--- src/rtl/isl_mode_seq_pkg.sv ---
// Shared types for the ISL51002 mode sequencer: state encoding, field widths
// and the mode record that is qualified, latched and compared frame to frame.
package isl_mode_seq_pkg;

    localparam int VTOTAL_W = 11;
    localparam int PCNT_W   = 20;

    typedef enum logic [1:0] {
        ST_NO_SYNC = 2'd0,
        ST_ACQUIRE = 2'd1,
        ST_LOCKED  = 2'd2
    } seq_state_e;

    typedef struct packed {
        logic [VTOTAL_W-1:0] vtotal;
        logic                interlace;
        logic [PCNT_W-1:0]   pcnt;
    } mode_rec_t;

    // Unsigned operands are widened by one bit so the difference never wraps.
    function automatic logic pcnt_within(input logic [PCNT_W-1:0] a,
                                         input logic [PCNT_W-1:0] b,
                                         input logic [PCNT_W:0]   tol);
        logic signed [PCNT_W:0] diff;
        logic        [PCNT_W:0] mag;
        diff = $signed({1'b0, a}) - $signed({1'b0, b});
        mag  = diff[PCNT_W] ? $unsigned(-diff) : $unsigned(diff);
        return (mag <= tol);
    endfunction

endpackage

--- src/rtl/isl_mode_sequencer_watchdog.sv ---
// Frame-tick watchdog: counts clk27 cycles between ticks while running and
// pulses expired on the terminal count unless a tick arrives that same cycle.
module sync_watchdog #(
    parameter int TIMEOUT_CYCLES = 2700000
) (
    input  logic clk27,
    input  logic reset_n,
    input  logic run,
    input  logic kick,
    output logic expired
);
    localparam int CW = $clog2(TIMEOUT_CYCLES + 1);
    localparam logic [CW-1:0] TERMINAL = CW'(TIMEOUT_CYCLES - 1);

    logic [CW-1:0] cnt_q;
    logic [CW-1:0] cnt_d;

    assign expired = run && !kick && (cnt_q == TERMINAL);

    always_comb begin
        cnt_d = cnt_q + CW'(1);
        if (!run || kick || expired) begin
            cnt_d = '0;
        end
    end

    always_ff @(posedge clk27) begin
        if (!reset_n) begin
            cnt_q <= '0;
        end else begin
            cnt_q <= cnt_d;
        end
    end

endmodule

--- src/rtl/isl_mode_sequencer.sv ---
// Video mode qualifier/locker between the ISL51002 measurements and the CPU.
// Build option MODE_SEQ_HYST_EN: tolerate one isolated mismatching frame while locked.
module isl_mode_sequencer
    import isl_mode_seq_pkg::*;
#(
    parameter int STABLE_FRAMES  = 4,
    parameter int PCNT_TOL       = 8,
    parameter int TIMEOUT_CYCLES = 2700000
) (
    input  logic                clk27,
    input  logic                reset_n,
    input  logic                enable_i,
    input  logic                frame_tick_i,
    input  logic [VTOTAL_W-1:0] vtotal_i,
    input  logic                interlace_i,
    input  logic [PCNT_W-1:0]   pcnt_frame_i,
    input  logic                irq_ack_i,
    output logic                mode_valid_o,
    output logic [VTOTAL_W-1:0] mode_vtotal_o,
    output logic                mode_interlace_o,
    output logic [PCNT_W-1:0]   mode_pcnt_o,
    output logic                irq_o,
    output logic                resync_req_o,
    output logic [1:0]          state_o,
    output logic [7:0]          change_cnt_o
);
    localparam logic [3:0]      SF_W  = STABLE_FRAMES[3:0];
    localparam logic [PCNT_W:0] TOL_W = PCNT_TOL[PCNT_W:0];

    seq_state_e state_q;
    mode_rec_t  cand_q;
    mode_rec_t  mode_q;
    mode_rec_t  in_mode;
    mode_rec_t  lock_src;
    logic [3:0] stable_cnt_q;
    logic [3:0] stable_cnt_d;
    logic       mode_valid_q;
    logic       irq_q;
    logic       resync_req_q;
    logic [7:0] change_cnt_q;
    logic       cand_match;
    logic       wd_run;
    logic       wd_expired;
    logic       tick;
    logic       do_lock;
`ifdef MODE_SEQ_HYST_EN
    logic       miss_q;
`endif

    assign in_mode      = '{vtotal: vtotal_i, interlace: interlace_i, pcnt: pcnt_frame_i};
    assign tick         = enable_i && frame_tick_i;
    assign stable_cnt_d = stable_cnt_q + 4'd1;
    assign cand_match   = (vtotal_i == cand_q.vtotal) && (interlace_i == cand_q.interlace)
                          && pcnt_within(pcnt_frame_i, cand_q.pcnt, TOL_W);
    assign wd_run       = enable_i && (state_q != ST_NO_SYNC);

    // Locking from NO_SYNC (single-frame qualification) takes the live frame.
    assign lock_src = (state_q == ST_NO_SYNC) ? in_mode : cand_q;
    assign do_lock  = tick && !wd_expired &&
                      (((state_q == ST_NO_SYNC) && (STABLE_FRAMES == 1)) ||
                       ((state_q == ST_ACQUIRE) && cand_match && (stable_cnt_d >= SF_W)));

    sync_watchdog #(.TIMEOUT_CYCLES(TIMEOUT_CYCLES)) u_watchdog (
        .clk27   (clk27),
        .reset_n (reset_n),
        .run     (wd_run),
        .kick    (tick),
        .expired (wd_expired)
    );

    always_ff @(posedge clk27) begin
        if (!reset_n) begin
            state_q      <= ST_NO_SYNC;
            cand_q       <= '0;
            mode_q       <= '0;
            stable_cnt_q <= '0;
            mode_valid_q <= 1'b0;
            irq_q        <= 1'b0;
            resync_req_q <= 1'b0;
            change_cnt_q <= '0;
`ifdef MODE_SEQ_HYST_EN
            miss_q       <= 1'b0;
`endif
        end else begin
            resync_req_q <= 1'b0;
            if (irq_ack_i) begin
                irq_q <= 1'b0;
            end
            if (!enable_i || wd_expired) begin
                if (state_q == ST_LOCKED) begin
                    irq_q        <= 1'b1;
                    change_cnt_q <= change_cnt_q + 8'd1;
                end
                state_q      <= ST_NO_SYNC;
                mode_valid_q <= 1'b0;
                stable_cnt_q <= '0;
`ifdef MODE_SEQ_HYST_EN
                miss_q       <= 1'b0;
`endif
            end else if (frame_tick_i) begin
                if ((state_q == ST_ACQUIRE) && cand_match) begin
                    stable_cnt_q <= stable_cnt_d;
                end else if ((state_q == ST_LOCKED) && cand_match) begin
`ifdef MODE_SEQ_HYST_EN
                    miss_q <= 1'b0;
`endif
                end
`ifdef MODE_SEQ_HYST_EN
                else if ((state_q == ST_LOCKED) && !miss_q) begin
                    miss_q <= 1'b1;
                end
`endif
                else begin
                    if (state_q == ST_LOCKED) begin
                        mode_valid_q <= 1'b0;
                        irq_q        <= 1'b1;
                        change_cnt_q <= change_cnt_q + 8'd1;
                    end
                    cand_q       <= in_mode;
                    stable_cnt_q <= 4'd1;
                    state_q      <= ST_ACQUIRE;
`ifdef MODE_SEQ_HYST_EN
                    miss_q       <= 1'b0;
`endif
                end
                if (do_lock) begin
                    state_q      <= ST_LOCKED;
                    mode_q       <= lock_src;
                    mode_valid_q <= 1'b1;
                    irq_q        <= 1'b1;
                    resync_req_q <= 1'b1;
                    change_cnt_q <= change_cnt_q + 8'd1;
                end
            end
        end
    end

    assign mode_valid_o     = mode_valid_q;
    assign mode_vtotal_o    = mode_q.vtotal;
    assign mode_interlace_o = mode_q.interlace;
    assign mode_pcnt_o      = mode_q.pcnt;
    assign irq_o            = irq_q;
    assign resync_req_o     = resync_req_q;
    assign state_o          = state_q;
    assign change_cnt_o     = change_cnt_q;

endmodule

--- config.mk ---
export PLATFORM = asap7
export DESIGN_NAME = isl_mode_sequencer
export DESIGN_NICKNAME = d
export VERILOG_FILES = /design/src/rtl/isl_mode_seq_pkg.sv /design/src/rtl/isl_mode_sequencer_watchdog.sv /design/src/rtl/isl_mode_sequencer.sv
export SDC_FILE = /design/constraint.sdc
export NUM_CORES = 1
export LEC_CHECK = 0
export BUFFER_PORTS_ARGS = -buffer_cell BUFx2_ASAP7_75t_R
export CORE_MARGIN = 1.2
export CORE_UTILIZATION = 30
export CORNER = BC
export CTS_BUF_LIST = BUFx8_ASAP7_75t_R
export CTS_CLUSTER_DIAMETER = 15
export DETAILED_ROUTE_END_ITERATION = 7
export PLACE_DENSITY = 0.54
export SYNTH_ARGS = -nofsm -noshare
export SYNTH_HDL_FRONTEND = slang
export SYNTH_HIERARCHICAL = 1
export SYNTH_MINIMUM_KEEP_SIZE = 0
export SYNTH_SLANG_ARGS = --single-unit
--- constraint.sdc ---
# times in ps, capacitances in fF
create_clock -name clk27 -period 540 [get_ports clk27]
set_input_delay 162 -clock clk27 [delete_from_list [all_inputs] [get_ports clk27]]
set_output_delay 162 -clock clk27 [all_outputs]
set_load 5 [all_outputs]
After elaboration in Yosys (flattened, before gate mapping)
Cells that the tools add are included.

Flip-flop bits (word level): 103. Latch bits: 0. Memory bits (writable): 0. Bits in read-only memories: 0. Output and inout port bits: 45. Memories: 0.

Add/sub/neg operators: 5. Multiply operators: 0. Div/mod/pow operators: 0. Magnitude comparators: 2. Equality and inequality tests: 10. Shifts and indexed selects: 0. Mux-type cells: 25. Bitwise gates (word level): 5. Reduce and logical (&&, ||, !) cells: 31.

Operators with widths (number): 8-bit 2-to-1 mux (6); 32-bit 2-to-1 mux (1); 22-bit by 1-bit adder with 22-bit output, second input constant (1); 22-bit == test, second input constant (1); 21-bit by 4-bit less-or-equal comparator with 1-bit output, second input constant (1); 21-bit 2-to-1 mux (1); 21-bit negation (1); 20-bit by 20-bit subtractor with 21-bit output (1); 1-bit 2-to-1 mux (12); 11-bit == test (1); 1-bit logical AND (11); 3-bit AND reduction (3); 8-bit by 1-bit adder with 8-bit output, second input constant (1); 4-bit 2-to-1 mux (2); 4-bit AND reduction (2); 2-bit 2-to-1 mux (3); 2-bit != test, second input constant (3); 2-bit nonzero test (3); 1-bit inverter (5); 4-bit by 1-bit adder with 4-bit output, second input constant (1); 4-bit by 3-bit >= comparator with 1-bit output, second input constant (1); 1-bit logical NOT (4); 2-bit OR reduction (2); 1-bit logical OR (3); 8 further kinds (8).

Longest topological paths before layout
Gate-level depths: netlist of the first run.

Depth in word-level cells: 11. Gate-level depth with buffers: 16. Depth with buffers taken out: 13.

By module
The synthesis of the first run kept the hierarchy.

By module, submodules not included: isl_mode_sequencer (instances 1, cells each 749, area each 91.621 um^2); sync_watchdog (instances 1, cells each 106, area each 14.988 um^2).

Least setup slack after synthesis of the first run
OpenSTA, ideal clock, no wires.

Path type: input to register. Start: input port pcnt_frame_i[1]. End: register mode_q, in the netlist mode_pcnt_o[19]. Arrival time: 546.7 ps. Required time: 524.9 ps. Slack: -21.8 ps. Stages: 15. Buffers on the path: 2. Cells stage by stage: BUFx4f OA211x2 OR3x2 XNOR2x1 AND4x2 AND5x2 AND5x2 AND5x2 AO31x2 XOR2x1 XOR2x2 AND5x2 BUFx6f OA211x2 OA21x2.

Word-level cells in the longest chain between the ends: 9.

RTL lines: start, declared (RTL line isl_mode_sequencer.sv:16) `input logic [PCNT_W-1:0] pcnt_frame_i,`; 20-bit by 20-bit subtractor with 21-bit output * (RTL line isl_mode_seq_pkg.sv:26) `diff = $signed({1'b0, a}) - $signed({1'b0, b});`; 21-bit negation (RTL line isl_mode_seq_pkg.sv:27) `mag = diff[PCNT_W] ? $unsigned(-diff) : $unsigned(diff);`; 21-bit 2-to-1 mux * (RTL line isl_mode_seq_pkg.sv:27); 21-bit by 4-bit less-or-equal comparator with 1-bit output * (RTL line isl_mode_seq_pkg.sv:28) `return (mag <= tol);`; 1-bit logical AND * (RTL line isl_mode_sequencer.sv:54) `&& pcnt_within(pcnt_frame_i, cand_q.pcnt, TOL_W);`; 1-bit logical AND * (2 in a row) (RTL line isl_mode_sequencer.sv:61) `((state_q == ST_ACQUIRE) && cand_match && (stable_cnt_d >= SF_W)));`; 1-bit logical AND * (RTL line isl_mode_sequencer.sv:59) `assign do_lock = tick && !wd_expired &&`; 3-bit AND reduction (no source line) *; end signal, assigned (RTL line isl_mode_sequencer.sv:128) `mode_q <= lock_src;`; end, declared (RTL line isl_mode_sequencer.sv:32) `mode_rec_t mode_q;`.

Every way passes the cells marked *; elsewhere a longest branch is shown, timed or not. A chain may end at the register's enable or synchronous reset.

Worst setup path in the final report of the first run
Start: input port pcnt_frame_i[2]. End: register cand_q[10] in the netlist's numbering.

Word-level cells in the longest chain between the ends: 8.

RTL lines: 20-bit by 20-bit subtractor with 21-bit output * (RTL line isl_mode_seq_pkg.sv:26); 21-bit negation (RTL line isl_mode_seq_pkg.sv:27); 21-bit 2-to-1 mux * (RTL line isl_mode_seq_pkg.sv:27); 21-bit by 4-bit less-or-equal comparator with 1-bit output * (RTL line isl_mode_seq_pkg.sv:28); 1-bit logical AND * (RTL line isl_mode_sequencer.sv:54); 1-bit logical AND, on equally long branches (RTL line isl_mode_sequencer.sv:103, isl_mode_sequencer.sv:101); 1-bit inverter (no source line); 4-bit AND reduction (no source line) *; end signal, assigned (RTL line isl_mode_sequencer.sv:119) `cand_q <= in_mode;`; end, declared (RTL line isl_mode_sequencer.sv:31) `mode_rec_t cand_q;`.

Marked as above.

==> results of run 1 <==
==> area by class of cell <==
| cell class | instances | area [µm²] |
|---|---|---|
| multi-input cells | 606 | 68.1 |
| clock inverters | 6 | 0.773 |
| flip-flops and latches | 103 | 30.0 |
| well taps | 138 | 4.02 |
| repair buffers | 173 | 14.5 |
| fillers | 1669 | 227 |
| inverters | 93 | 4.07 |
| clock buffers | 9 | 1.57 |
==> flip-flops by register name, summed over array words and instances (netlist names) <==
register          cells
stable_cnt_q          4
cand_q               32
mode_valid_o          1
u_watchdog/cnt_q     22
mode_pcnt_o          20
state_o               2
change_cnt_o          8
mode_vtotal_o        11
mode_interlace_o      1
resync_req_o          1
irq_o                 1
==> power groups by stage <==
| stage | sequential [mW] | clock [mW] | combinational, mW |
|---|---|---|---|
| 4_1_cts | 0.306 | 0.200 | 0.226 |
| 3_5_place_dp | 0.316 | 0 | 0.226 |
| 6_report | 0.305 | 0.196 | 0.225 |
| 3_3_place_gp | 0.316 | 0 | 0.225 |
| 5_1_grt | 0.306 | 0.208 | 0.236 |
| 2_1_floorplan | 0.311 | 0 | 0.174 |
==> cell usage after synthesis (7+ instances only) <==
master                count
INVx1_ASAP7_75t_R        93
AOI21x1_ASAP7_75t_R       8
AOI211x1_ASAP7_75t_R      9
XOR2x2_ASAP7_75t_R       26
OA211x2_ASAP7_75t_R      83
OA21x2_ASAP7_75t_R       47
AND4x1_ASAP7_75t_R       17
DFFHQNx1_ASAP7_75t_R    103
BUFx2_ASAP7_75t_R        37
NAND2x1_ASAP7_75t_R      67
NOR2x1_ASAP7_75t_R       39
XNOR2x2_ASAP7_75t_R      33
OR2x2_ASAP7_75t_R        20
OR5x1_ASAP7_75t_R         7
OR4x1_ASAP7_75t_R        10
OAI21x1_ASAP7_75t_R      14
AO21x1_ASAP7_75t_R       60
AND3x1_ASAP7_75t_R       32
OR3x1_ASAP7_75t_R        26
AND2x2_ASAP7_75t_R       42
==> logic make-up (layout without fill, tap and decap cells) <==
| group | after synthesis | in the layout | synth area share [%] |
|---|---|---|---|
| simple gates | 282 | 282 | 25.3 |
| compound gates | 256 | 256 | 28.3 |
| buf+inv | 146 | 281 | 8.07 |
| flops | 103 | 103 | 28.2 |
| xor+xnor | 63 | 63 | 9.53 |
| fa+ha+maj | 5 | 5 | 0.615 |
==> worst max-delay path: cells and delay by family <==
| kind | cells | cell delay [ps] |
|---|---|---|
| xor gates and xnor gates | 2 | 43 |
| and+or+nand+nor | 4 | 103 |
| AOI/OAI and AO/OA | 7 | 156 |
| buffers and inverters | 4 | 73 |
==> stage by stage <==
step / worst slack [ps] / setup TNS [ps] / area [µm²] / cells / util (%)
after global routing: 20.0 / 0 / 123 / 1128 / 35.1
final: 26.2 / 0 / 123 / 1128 / 35.1
after CTS: 31.9 / 0 / 123 / 1128 / 35.1
after global placement: -15.7 / -766 / 121 / 1113 / 34.5
after floorplan: -6.50 / -161 / 107 / 855 / -
after detailed placement: -19.7 / -983 / 121 / 1113 / 34.5
==> worst paths after layout <==
| path | cells after the start | start | to | slack (ps) |
|---|---|---|---|---|
| worst max register to register | 16 | cand_q[2] | cand_q[10] | 102 |
| worst max-delay path | 17 | pcnt_frame_i[2] | cand_q[10] | 26 |
| worst min register to register | 2 | u_watchdog/cnt_q[4] | u_watchdog/cnt_q[4] | 46 |
| worst min-delay path | 2 | u_watchdog/cnt_q[4] | u_watchdog/cnt_q[4] | 46 |
==> cell usage in the layout, fill, tap and decap left out, types with 5 or more instances in the layout <==
cell type and count:
AO31x2_ASAP7_75t_R 5, OA21x2_ASAP7_75t_R 47, OA211x2_ASAP7_75t_R 83, AOI21x1_ASAP7_75t_R 8, INVx1_ASAP7_75t_R 93, AO211x2_ASAP7_75t_R 5, OR2x2_ASAP7_75t_R 20, BUFx3_ASAP7_75t_R 83
MAJx2_ASAP7_75t_R 5, AO22x1_ASAP7_75t_R 5, DFFHQNx1_ASAP7_75t_R 103, XOR2x2_ASAP7_75t_R 26, AND2x2_ASAP7_75t_R 42, NAND2x1_ASAP7_75t_R 66, NOR2x1_ASAP7_75t_R 39, BUFx6f_ASAP7_75t_R 9
OR4x1_ASAP7_75t_R 10, AO221x1_ASAP7_75t_R 5, BUFx2_ASAP7_75t_R 81, OA31x2_ASAP7_75t_R 5, OAI21x1_ASAP7_75t_R 14, AND4x1_ASAP7_75t_R 16, OR3x1_ASAP7_75t_R 26, BUFx8_ASAP7_75t_R 9
NOR3x1_ASAP7_75t_R 6, AND3x1_ASAP7_75t_R 32, AO21x1_ASAP7_75t_R 59, XNOR2x2_ASAP7_75t_R 33, OR5x1_ASAP7_75t_R 7, AOI211x1_ASAP7_75t_R 9
==> routing by layer <==
layer	vias up	global-route usage [%]
M1	3245	-
M6	0	0
M7	-	0
M5	0	1.11
M2	4283	14.7
M4	43	1.68
M3	225	11.7
==> flow_summary.json, run 1 <==
{
  "worst_clock_skew_ps": 3.54,
  "min_period_over_period_pct": 95.1,
  "grt_pass1_wl_um": 3580,
  "detailroute.wirelength.m4_um": 106,
  "cp_data_required_time_ps": 574,
  "primary_ff_master_synth": "DFFHQNx1_ASAP7_75t_R",
  "synth_cell_types": 45,
  "ys_top_cells_by_area": "DFFHQNx1_ASAP7_75t_R, OA211x2_ASAP7_75t_R, NAND2x1_ASAP7_75t_R",
  "cts_tree": "built",
  "hold_viol_final": 0,
  "antenna-diode-count": 0,
  "place_hpwl_um": 1710,
  "synth.largest_area_cell": "DFFHQNx1_ASAP7_75t_R",
  "yosys.area.top_type_share_pct": 28.2,
  "fin_total_pwr_uw": 727,
  "cts-root-buf": "BUFx8_ASAP7_75t_R",
  "power_density_nw_per_um2": 5910,
  "place_congestion": 0.544,
  "cts.htree.levels": 3,
  "via_count": 7796,
  "wl_per_cell_um": 2.00,
  "routed_wl_um": 2260,
  "detailedRoute.firstPassIterationCount": 4,
  "grt_pass1_vias": 7164,
  "synthesis.area_um2": 107,
  "startpoint_type": "input port",
  "maxSlewHeadroom_pct": 41.8,
  "share_of_final_layout_standard_cells_stronger_than_drive_strength_1_pct": 48.0,
  "path_class": "input port to flip-flop",
  "synth-warning-count": 33,
  "seq_area_frac_synth_pct": 28.2,
  "run_status": "complete, no violations",
  "timing.hold.ws_ps": 46.3,
  "cts_num_sinks": 103,
  "clock_power_share_pct": 27.0,
  "path_clk_slew_ps": 16,
  "worst-endpoint-arrival_ps": 548,
  "floorplan.rows": 69,
  "portBuffers": 81,
  "combPwrFrac_pct": 31.0,
  "clk_latency_ps": 44,
  "top_layer_used": "M5",
  "synthToLayoutAreaGrowth_pct": 15.4,
  "die-height_um": 21.3,
  "longest_clk_path_bufs": 2,
  "design.die.area_um2": 452,
  "drv_cap": 0,
  "m3_length_um": 1080,
  "seq_power_share_pct": 42.0,
  "critical_path.endpoint_type": "flip-flop",
  "pin_count_of_the_biggest_net_entering_global_routing": 65,
  "timing.final.max_slew_violations": 0,
  "tightest_slew_ps": 186,
  "overflow": 0,
  "cellInternalPower_uw": 502,
  "power.static_leakage_nw": 83.4,
  "rsz0062_at_grt": "no",
  "boundaryPins": 82,
  "synth.avg_cell_area_um2": 0.125,
  "layout.nets": 1023,
  "drtAntennaViolNets": 0,
  "cp_max_delay_cell": "AND5x2_ASAP7_75t_R",
  "cts_hold_repair.buffers": 0,
  "cp_cell_sequence": "BUFx2 -> OA211x2 -> AOI211x1 -> AOI211x1 -> BUFx6f -> AO32x1 -> XNOR2x2 -> AND5x2 -> AND5x2 -> AO21x1 -> BUFx3 -> XOR2x2 -> OR5x1 -> OA31x2 -> NAND2x1 -> BUFx3 -> OA211x2",
  "async_flop_share_pct": 0,
  "syn-instance-count": 855,
  "route.layer.m2.wl_um": 1030,
  "power_switching_share_pct": 31.0,
  "placeable_area_um2": 350,
  "cts_buffers": 9,
  "cts_post_setup_buffers_inserted": 0,
  "final-setup-viol-count": 0,
  "effective_utilization_at_floorplan_pct": 30.5,
  "timing.critical_path.slowest_cell_delay_ps": 32,
  "worstHoldPathType": "flip-flop to flip-flop",
  "cts.repair.resized": 0,
  "synth_fp_nets": 892,
  "grt_util_all_layers_pct": 6.01,
  "switching_power_uw": 225,
  "vias_per_cell": 6.91,
  "drc": 0,
  "ys_ff_latch": 103,
  "initialDrtViolationCount": 152,
  "vdd.ir_drop.worst_mv": 2.26,
  "maxClockFrequency_mhz": 1950,
  "floorplan.die.width_um": 21.3,
  "worstPathMaxFanout": 11,
  "timing.final.crit_period_ps": 514
}
Note: power is estimated with default switching activity, not from simulation.
==> run 2, diff against run 1 <==
--- a/config.mk
+++ b/config.mk
@@ -6,13 +6,15 @@
 export NUM_CORES = 1
 export LEC_CHECK = 0
 export BUFFER_PORTS_ARGS = -buffer_cell BUFx2_ASAP7_75t_R
+export CELL_PAD_IN_SITES_DETAIL_PLACEMENT = 1
+export CELL_PAD_IN_SITES_GLOBAL_PLACEMENT = 1
 export CORE_MARGIN = 1.2
-export CORE_UTILIZATION = 30
+export CORE_UTILIZATION = 44
 export CORNER = BC
 export CTS_BUF_LIST = BUFx8_ASAP7_75t_R
 export CTS_CLUSTER_DIAMETER = 15
 export DETAILED_ROUTE_END_ITERATION = 7
-export PLACE_DENSITY = 0.54
+export PLACE_DENSITY = 0.84
 export SYNTH_ARGS = -nofsm -noshare
 export SYNTH_HDL_FRONTEND = slang
 export SYNTH_HIERARCHICAL = 1
==> run 2 against run 1 <==
Global-route usage rose by 2.7 points. Critical endpoint is now mode_vtotal_o[1]. Clock power up 8%. Clock-buffer cell count up 2. Die area is 29% lower. Cell count decreased by 2.7%. Sequential cell count unchanged.
==> flow_summary.json, run 2 (synthesis results as in run 1) <==
{
  "hp-start": "u_watchdog/cnt_q[4]",
  "cts_post_setup_buffers_inserted": 0,
  "longest_clk_path_bufs": 2,
  "portBuffers": 81,
  "hold_viol_final": 0,
  "timing.setup.tns_ps": 0,
  "run_status": "complete, no violations",
  "most_frequent_standard_cell_in_the_layout_excluding_fill_and_tap_cells": "DFFHQNx1_ASAP7_75t_R",
  "place_congestion": 0.567,
  "effective_utilization_at_floorplan_pct": 44.7,
  "cts_buffers": 9,
  "timing.final.max_slew_violations": 0,
  "detailroute.wirelength.m4_um": 140,
  "path_common_cell": "BUFx3_ASAP7_75t_R",
  "overflow": 0,
  "path_buf_inv": 5,
  "route.layer.m2.wl_um": 918,
  "maxSlewHeadroom_pct": 32.2,
  "worst_clock_skew_ps": 5.18,
  "cp_delay_by_family_top": "simple AND/OR/NAND/NOR gates",
  "grt_pass1_vias": 7755,
  "grt_pass1_wl_um": 3730,
  "worstHoldPathType": "flip-flop to flip-flop",
  "maxClockFrequency_mhz": 1950,
  "setup_slack_placement_ps": -18.8,
  "boundaryPins": 82,
  "grt_util_all_layers_pct": 8.69,
  "vdd.ir_drop.worst_mv": 2.23,
  "critical_path.endpoint_type": "flip-flop",
  "cp_cell_sequence": "BUFx2 -> OA211x2 -> AOI211x1 -> BUFx3 -> AO211x2 -> AO21x1 -> AND5x2 -> BUFx3 -> AND3x1 -> OA211x2 -> OR2x2 -> AND4x1 -> AND4x2 -> AND5x2 -> BUFx6f -> BUFx3 -> NOR2x1 -> OA21x2",
  "post_dp_cell_area_um2": 119,
  "pin_count_of_the_biggest_net_entering_global_routing": 65,
  "min_period_over_period_pct": 95.0,
  "timing.hold.ws_ps": 46.5,
  "worst_setup_path_startpoint": "pcnt_frame_i[2]",
  "place_hpwl_um": 1730,
  "routed_wl_um": 2310,
  "post-route-worst-setup-slack_ps": 27.1,
  "cts_hold_repair.buffers": 0,
  "final_cell_mix": "DFFHQNx1_ASAP7_75t_R, INVx1_ASAP7_75t_R, OA211x2_ASAP7_75t_R",
  "timing.critical_path.slowest_cell_delay_ps": 34,
  "power_density_nw_per_um2": 6070,
  "ff_to_ff_start": "cand_q[1]",
  "final-setup-viol-count": 0,
  "final_cell_area_um2": 122,
  "power.static_leakage_nw": 83.2,
  "cp_max_delay_cell": "AND5x2_ASAP7_75t_R",
  "synthToLayoutAreaGrowth_pct": 14.3,
  "worst-endpoint-arrival_ps": 554,
  "initialDrtViolationCount": 174,
  "cts.htree.levels": 3,
  "placeable_area_um2": 239,
  "design.die.area_um2": 323,
  "vias_per_cell": 7.31,
  "antenna-diode-count": 0,
  "wl_per_cell_um": 2.10,
  "fillers": 1679,
  "drv_cap": 0,
  "floorplan.die.width_um": 18.0,
  "layout.nets": 1017,
  "clk_latency_ps": 45,
  "path_clk_slew_ps": 16,
  "drtAntennaViolNets": 0,
  "m3_length_um": 1190,
  "cp_data_required_time_ps": 581,
  "via_count": 8027,
  "rsz0062_at_grt": "no",
  "cts.repair.resized": 0,
  "largest_register_ff_count": 32,
  "worstPathMaxFanout": 19,
  "cts-root-buf": "BUFx8_ASAP7_75t_R",
  "floorplan.rows": 57,
  "share_of_final_layout_standard_cells_stronger_than_drive_strength_1_pct": 47.7,
  "die-height_um": 18.0,
  "tightest_slew_ps": 217,
  "largest-register": "cand_q",
  "drc": 0,
  "cts_tree": "built",
  "layout.core_utilization_pct": 51.1,
  "detailedRoute.firstPassIterationCount": 4,
  "cts_num_sinks": 103,
  "path_class": "input port to flip-flop",
  "timing.final.crit_period_ps": 513,
  "startpoint_type": "input port"
}
-- run 2: layout make-up --
type / count / area, µm² / area share, %
Clock buffer: 11 / 1.92 / 1.58
Clock inverter: 4 / 0.656 / 0.538
Inverter: 93 / 4.07 / 3.34
Multi-Input combinational cell: 606 / 68.1 / 55.8
Sequential cell: 103 / 30.0 / 24.6
Tap cell: 114 / 3.32 / 2.73
Timing Repair Buffer: 167 / 13.8 / 11.4
-- run 2: power by group --
group          switching, mW  leakage, nW  total, mW  internal (mW)
Combinational          0.102         64.3      0.222          0.120
Clock                  0.113         2.05      0.212         0.0991
Sequential            0.0113         16.9      0.305          0.294
Total                  0.227         83.2      0.740          0.513
-- run 2: path summary, 6_finish.rpt --
path / endpoint / slack [ps] / cells past startpoint
worst min-delay path: u_watchdog/cnt_q[4] / 46 / 2
worst max register to register: mode_vtotal_o[1] / 97 / 16
worst max-delay path: mode_vtotal_o[1] / 27 / 18
worst min register to register: u_watchdog/cnt_q[4] / 46 / 2
-- run 2: per-layer routing --
| metal | share of wire [%] | GRT usage (%) | up-vias |
|---|---|---|---|
| M2 | 40 | 19.3 | 4428 |
| M5 | 2.4 | 1.95 | 0 |
| M7 | 0 | 0 | - |
| M4 | 6.1 | 2.06 | 57 |
| M3 | 52 | 18.6 | 311 |
| M1 | - | - | 3231 |
| M6 | 0 | 0 | 0 |
-- run 2: worst min-delay path, delay by kind of cell (launching register included) --
| kind | cells | cell delay (ps) |
|---|---|---|
| AND/OR/NAND/NOR | 2 | 19 |
| flip-flops | 1 | 40 |
-- run 2: through the flow --
step,power (mW),cells
after global placement,0.534,1083
after floorplan,0.485,855
after CTS,0.740,1098
final,0.740,1098
after global routing,0.757,1098
after detailed placement,0.537,1083
==> run 3, diff against run 2 <==
--- a/config.mk
+++ b/config.mk
@@ -9,12 +9,12 @@
 export CELL_PAD_IN_SITES_DETAIL_PLACEMENT = 1
 export CELL_PAD_IN_SITES_GLOBAL_PLACEMENT = 1
 export CORE_MARGIN = 1.2
-export CORE_UTILIZATION = 44
+export CORE_UTILIZATION = 52
 export CORNER = BC
 export CTS_BUF_LIST = BUFx8_ASAP7_75t_R
 export CTS_CLUSTER_DIAMETER = 15
 export DETAILED_ROUTE_END_ITERATION = 7
-export PLACE_DENSITY = 0.84
+export PLACE_DENSITY = 0.93
 export SYNTH_ARGS = -nofsm -noshare
 export SYNTH_HDL_FRONTEND = slang
 export SYNTH_HIERARCHICAL = 1
==> constraint.sdc (replaced) <==
# times in ps, capacitances in fF
create_clock -name clk27 -period 655 [get_ports clk27]
set_input_delay 196.5 -clock clk27 [delete_from_list [all_inputs] [get_ports clk27]]
set_output_delay 196.5 -clock clk27 [all_outputs]
set_load 5 [all_outputs]
==> run 3 against run 2 <==
Critical path depth down 3. Highest routed layer unchanged. Sequential share of layout area up 1.6 points. Setup slack better by 37 ps. Register-to-register slack better by 72 ps. Hold slack worse by 0.14 ps. Clock power down 22%.
==> flow_summary.json, run 3 (synthesis results as in run 1) <==
{
  "initialDrtViolationCount": 168,
  "power_density_nw_per_um2": 5050,
  "grt_util_all_layers_pct": 9.38,
  "m3_length_um": 1140,
  "portBuffers": 81,
  "rsz0062_at_grt": "no",
  "wl_per_cell_um": 2.15,
  "pin_count_of_the_biggest_net_entering_global_routing": 87,
  "cp_data_required_time_ps": 689,
  "cts_tree": "built",
  "path_clk_slew_ps": 16,
  "boundaryPins": 82,
  "top_layer_used": "M5",
  "antenna-diode-count": 0,
  "path_common_cell": "AND5x2_ASAP7_75t_R",
  "cts_hold_repair.buffers": 0,
  "final_cell_mix": "DFFHQNx1_ASAP7_75t_R, INVx1_ASAP7_75t_R, OA211x2_ASAP7_75t_R",
  "die-height_um": 16.7,
  "effective_utilization_at_floorplan_pct": 53.3,
  "drtAntennaViolNets": 0,
  "timing.critical_path.slowest_cell_delay_ps": 40,
  "timing.final.max_slew_violations": 0,
  "layout.core_utilization_pct": 57.2,
  "largest_register_ff_count": 32,
  "setup.reg_to_reg.worst_slack_ps": 170,
  "cp_delay_by_family_top": "simple AND/OR/NAND/NOR gates",
  "worstPathMaxFanout": 35,
  "vdd.ir_drop.worst_mv": 2.16,
  "drc": 0,
  "timing.final.crit_period_ps": 591,
  "maxSlewHeadroom_pct": 12.8,
  "startpoint_type": "input port",
  "grt_pass1_vias": 7498,
  "floorplan.die.width_um": 16.7,
  "drv_cap": 0,
  "cts_post_setup_buffers_inserted": 0,
  "detailroute.wirelength.m4_um": 126,
  "cts_buffers": 9,
  "longest_clk_path_bufs": 2,
  "vias_per_cell": 7.66,
  "place_hpwl_um": 1610,
  "placeable_area_um2": 200,
  "cts.repair.resized": 0,
  "worst_clock_skew_ps": 4.89,
  "cp_max_delay_cell": "XOR2x2_ASAP7_75t_R",
  "maxClockFrequency_mhz": 1690,
  "power.static_leakage_nw": 75.8,
  "detailedRoute.firstPassIterationCount": 4,
  "timing.setup.tns_ps": 0,
  "routed_wl_um": 2180,
  "cts-root-buf": "BUFx8_ASAP7_75t_R",
  "via_count": 7736,
  "run_status": "complete, no violations",
  "synthToLayoutAreaGrowth_pct": 7.30,
  "path_class": "input port to flip-flop",
  "min_period_over_period_pct": 90.2,
  "path_buf_inv": 2,
  "grt_pass1_wl_um": 3570,
  "cts_num_sinks": 103,
  "share_of_final_layout_standard_cells_stronger_than_drive_strength_1_pct": 42.9,
  "design.die.area_um2": 279,
  "floorplan.rows": 52,
  "route.layer.m2.wl_um": 867,
  "most_frequent_standard_cell_in_the_layout_excluding_fill_and_tap_cells": "DFFHQNx1_ASAP7_75t_R",
  "clk_latency_ps": 45,
  "overflow": 0,
  "worstHoldPathType": "flip-flop to flip-flop",
  "final-setup-viol-count": 0,
  "cts.htree.levels": 3,
  "tightest_slew_ps": 279,
  "largest-register": "cand_q",
  "cp_cell_sequence": "BUFx2 -> OA211x2 -> OR3x2 -> XNOR2x1 -> AND4x2 -> AND5x2 -> AND5x2 -> AND5x2 -> AO31x2 -> XOR2x1 -> XOR2x2 -> AND5x2 -> BUFx6f -> OA211x2 -> OA21x2",
  "critical_path.endpoint_type": "flip-flop",
  "hold_viol_final": 0,
  "layout.nets": 939,
  "worst-endpoint-arrival_ps": 625,
  "place_congestion": 0.559
}
-- run 3: cell types whose count changed in the layout (fill, tap and decap cells not counted), sizes merged --
cell  before  now
INV       96   98
BUF      178   98
-- run 3: power breakdown --
part / internal [mW] / switching, mW / total (mW)
clock network: 0.0707 / 0.0956 / 0.166
logic: 0.0801 / 0.0788 / 0.159
registers: 0.242 / 0.00937 / 0.252
total: 0.393 / 0.184 / 0.577
-- run 3: layout make-up --
type                       count  area, µm²
clock buffer                   9       1.57
clock inverter                 6      0.875
fill                        1452       85.8
inverter                      93       4.07
multi-input combinational    606       68.0
sequential                   103       30.0
tap                          104       3.03
timing repair buffer          89       6.78
-- run 3: path summary, 6_finish.rpt --
path                       startpoint                  end  cells after the start
setup / recovery      pcnt_frame_i[1]     mode_vtotal_o[6]                     15
hold / removal    u_watchdog/cnt_q[4]  u_watchdog/cnt_q[4]                      2
setup reg to reg            cand_q[1]     mode_vtotal_o[3]                     14
hold reg to reg   u_watchdog/cnt_q[4]  u_watchdog/cnt_q[4]                      2
-- run 3: stage by stage --
stage / hold WS (ps) / std cells / setup WS (ps) / area, µm² / total power, mW
after CTS: 46.0 / 1010 / 74.4 / 114 / 0.578
final: 46.3 / 1010 / 63.9 / 114 / 0.577
after global placement: 45.2 / 995 / 29.7 / 112 / 0.416
after global routing: 48.3 / 1010 / 61.2 / 114 / 0.590
after detailed placement: 45.7 / 995 / 24.8 / 112 / 0.418
after floorplan: 43.7 / 855 / 58.7 / 107 / 0.399
-- run 3: worst register-to-register path: stages (launching register included) --
cell                  delay, ps
DFFHQNx1_ASAP7_75t_R         59
OA211x2_ASAP7_75t_R          41
OR3x2_ASAP7_75t_R            31
XNOR2x1_ASAP7_75t_R          20
AND4x2_ASAP7_75t_R           33
AND5x2_ASAP7_75t_R           35
AND5x2_ASAP7_75t_R           34
AND5x2_ASAP7_75t_R           33
AO31x2_ASAP7_75t_R           18
XOR2x1_ASAP7_75t_R           19
XOR2x2_ASAP7_75t_R           40
AND5x2_ASAP7_75t_R           31
BUFx6f_ASAP7_75t_R           22
OA211x2_ASAP7_75t_R          44
OA21x2_ASAP7_75t_R           16
-- run 3: per-layer routing --
| layer | global-route usage (%) | up-vias |
|---|---|---|
| M1 | - | 3078 |
| M2 | 21.0 | 4298 |
| M3 | 20.4 | 308 |
| M5 | 1.80 | 0 |
| M7 | 0 | - |
| M6 | 0 | 0 |
| M4 | 2.00 | 52 |
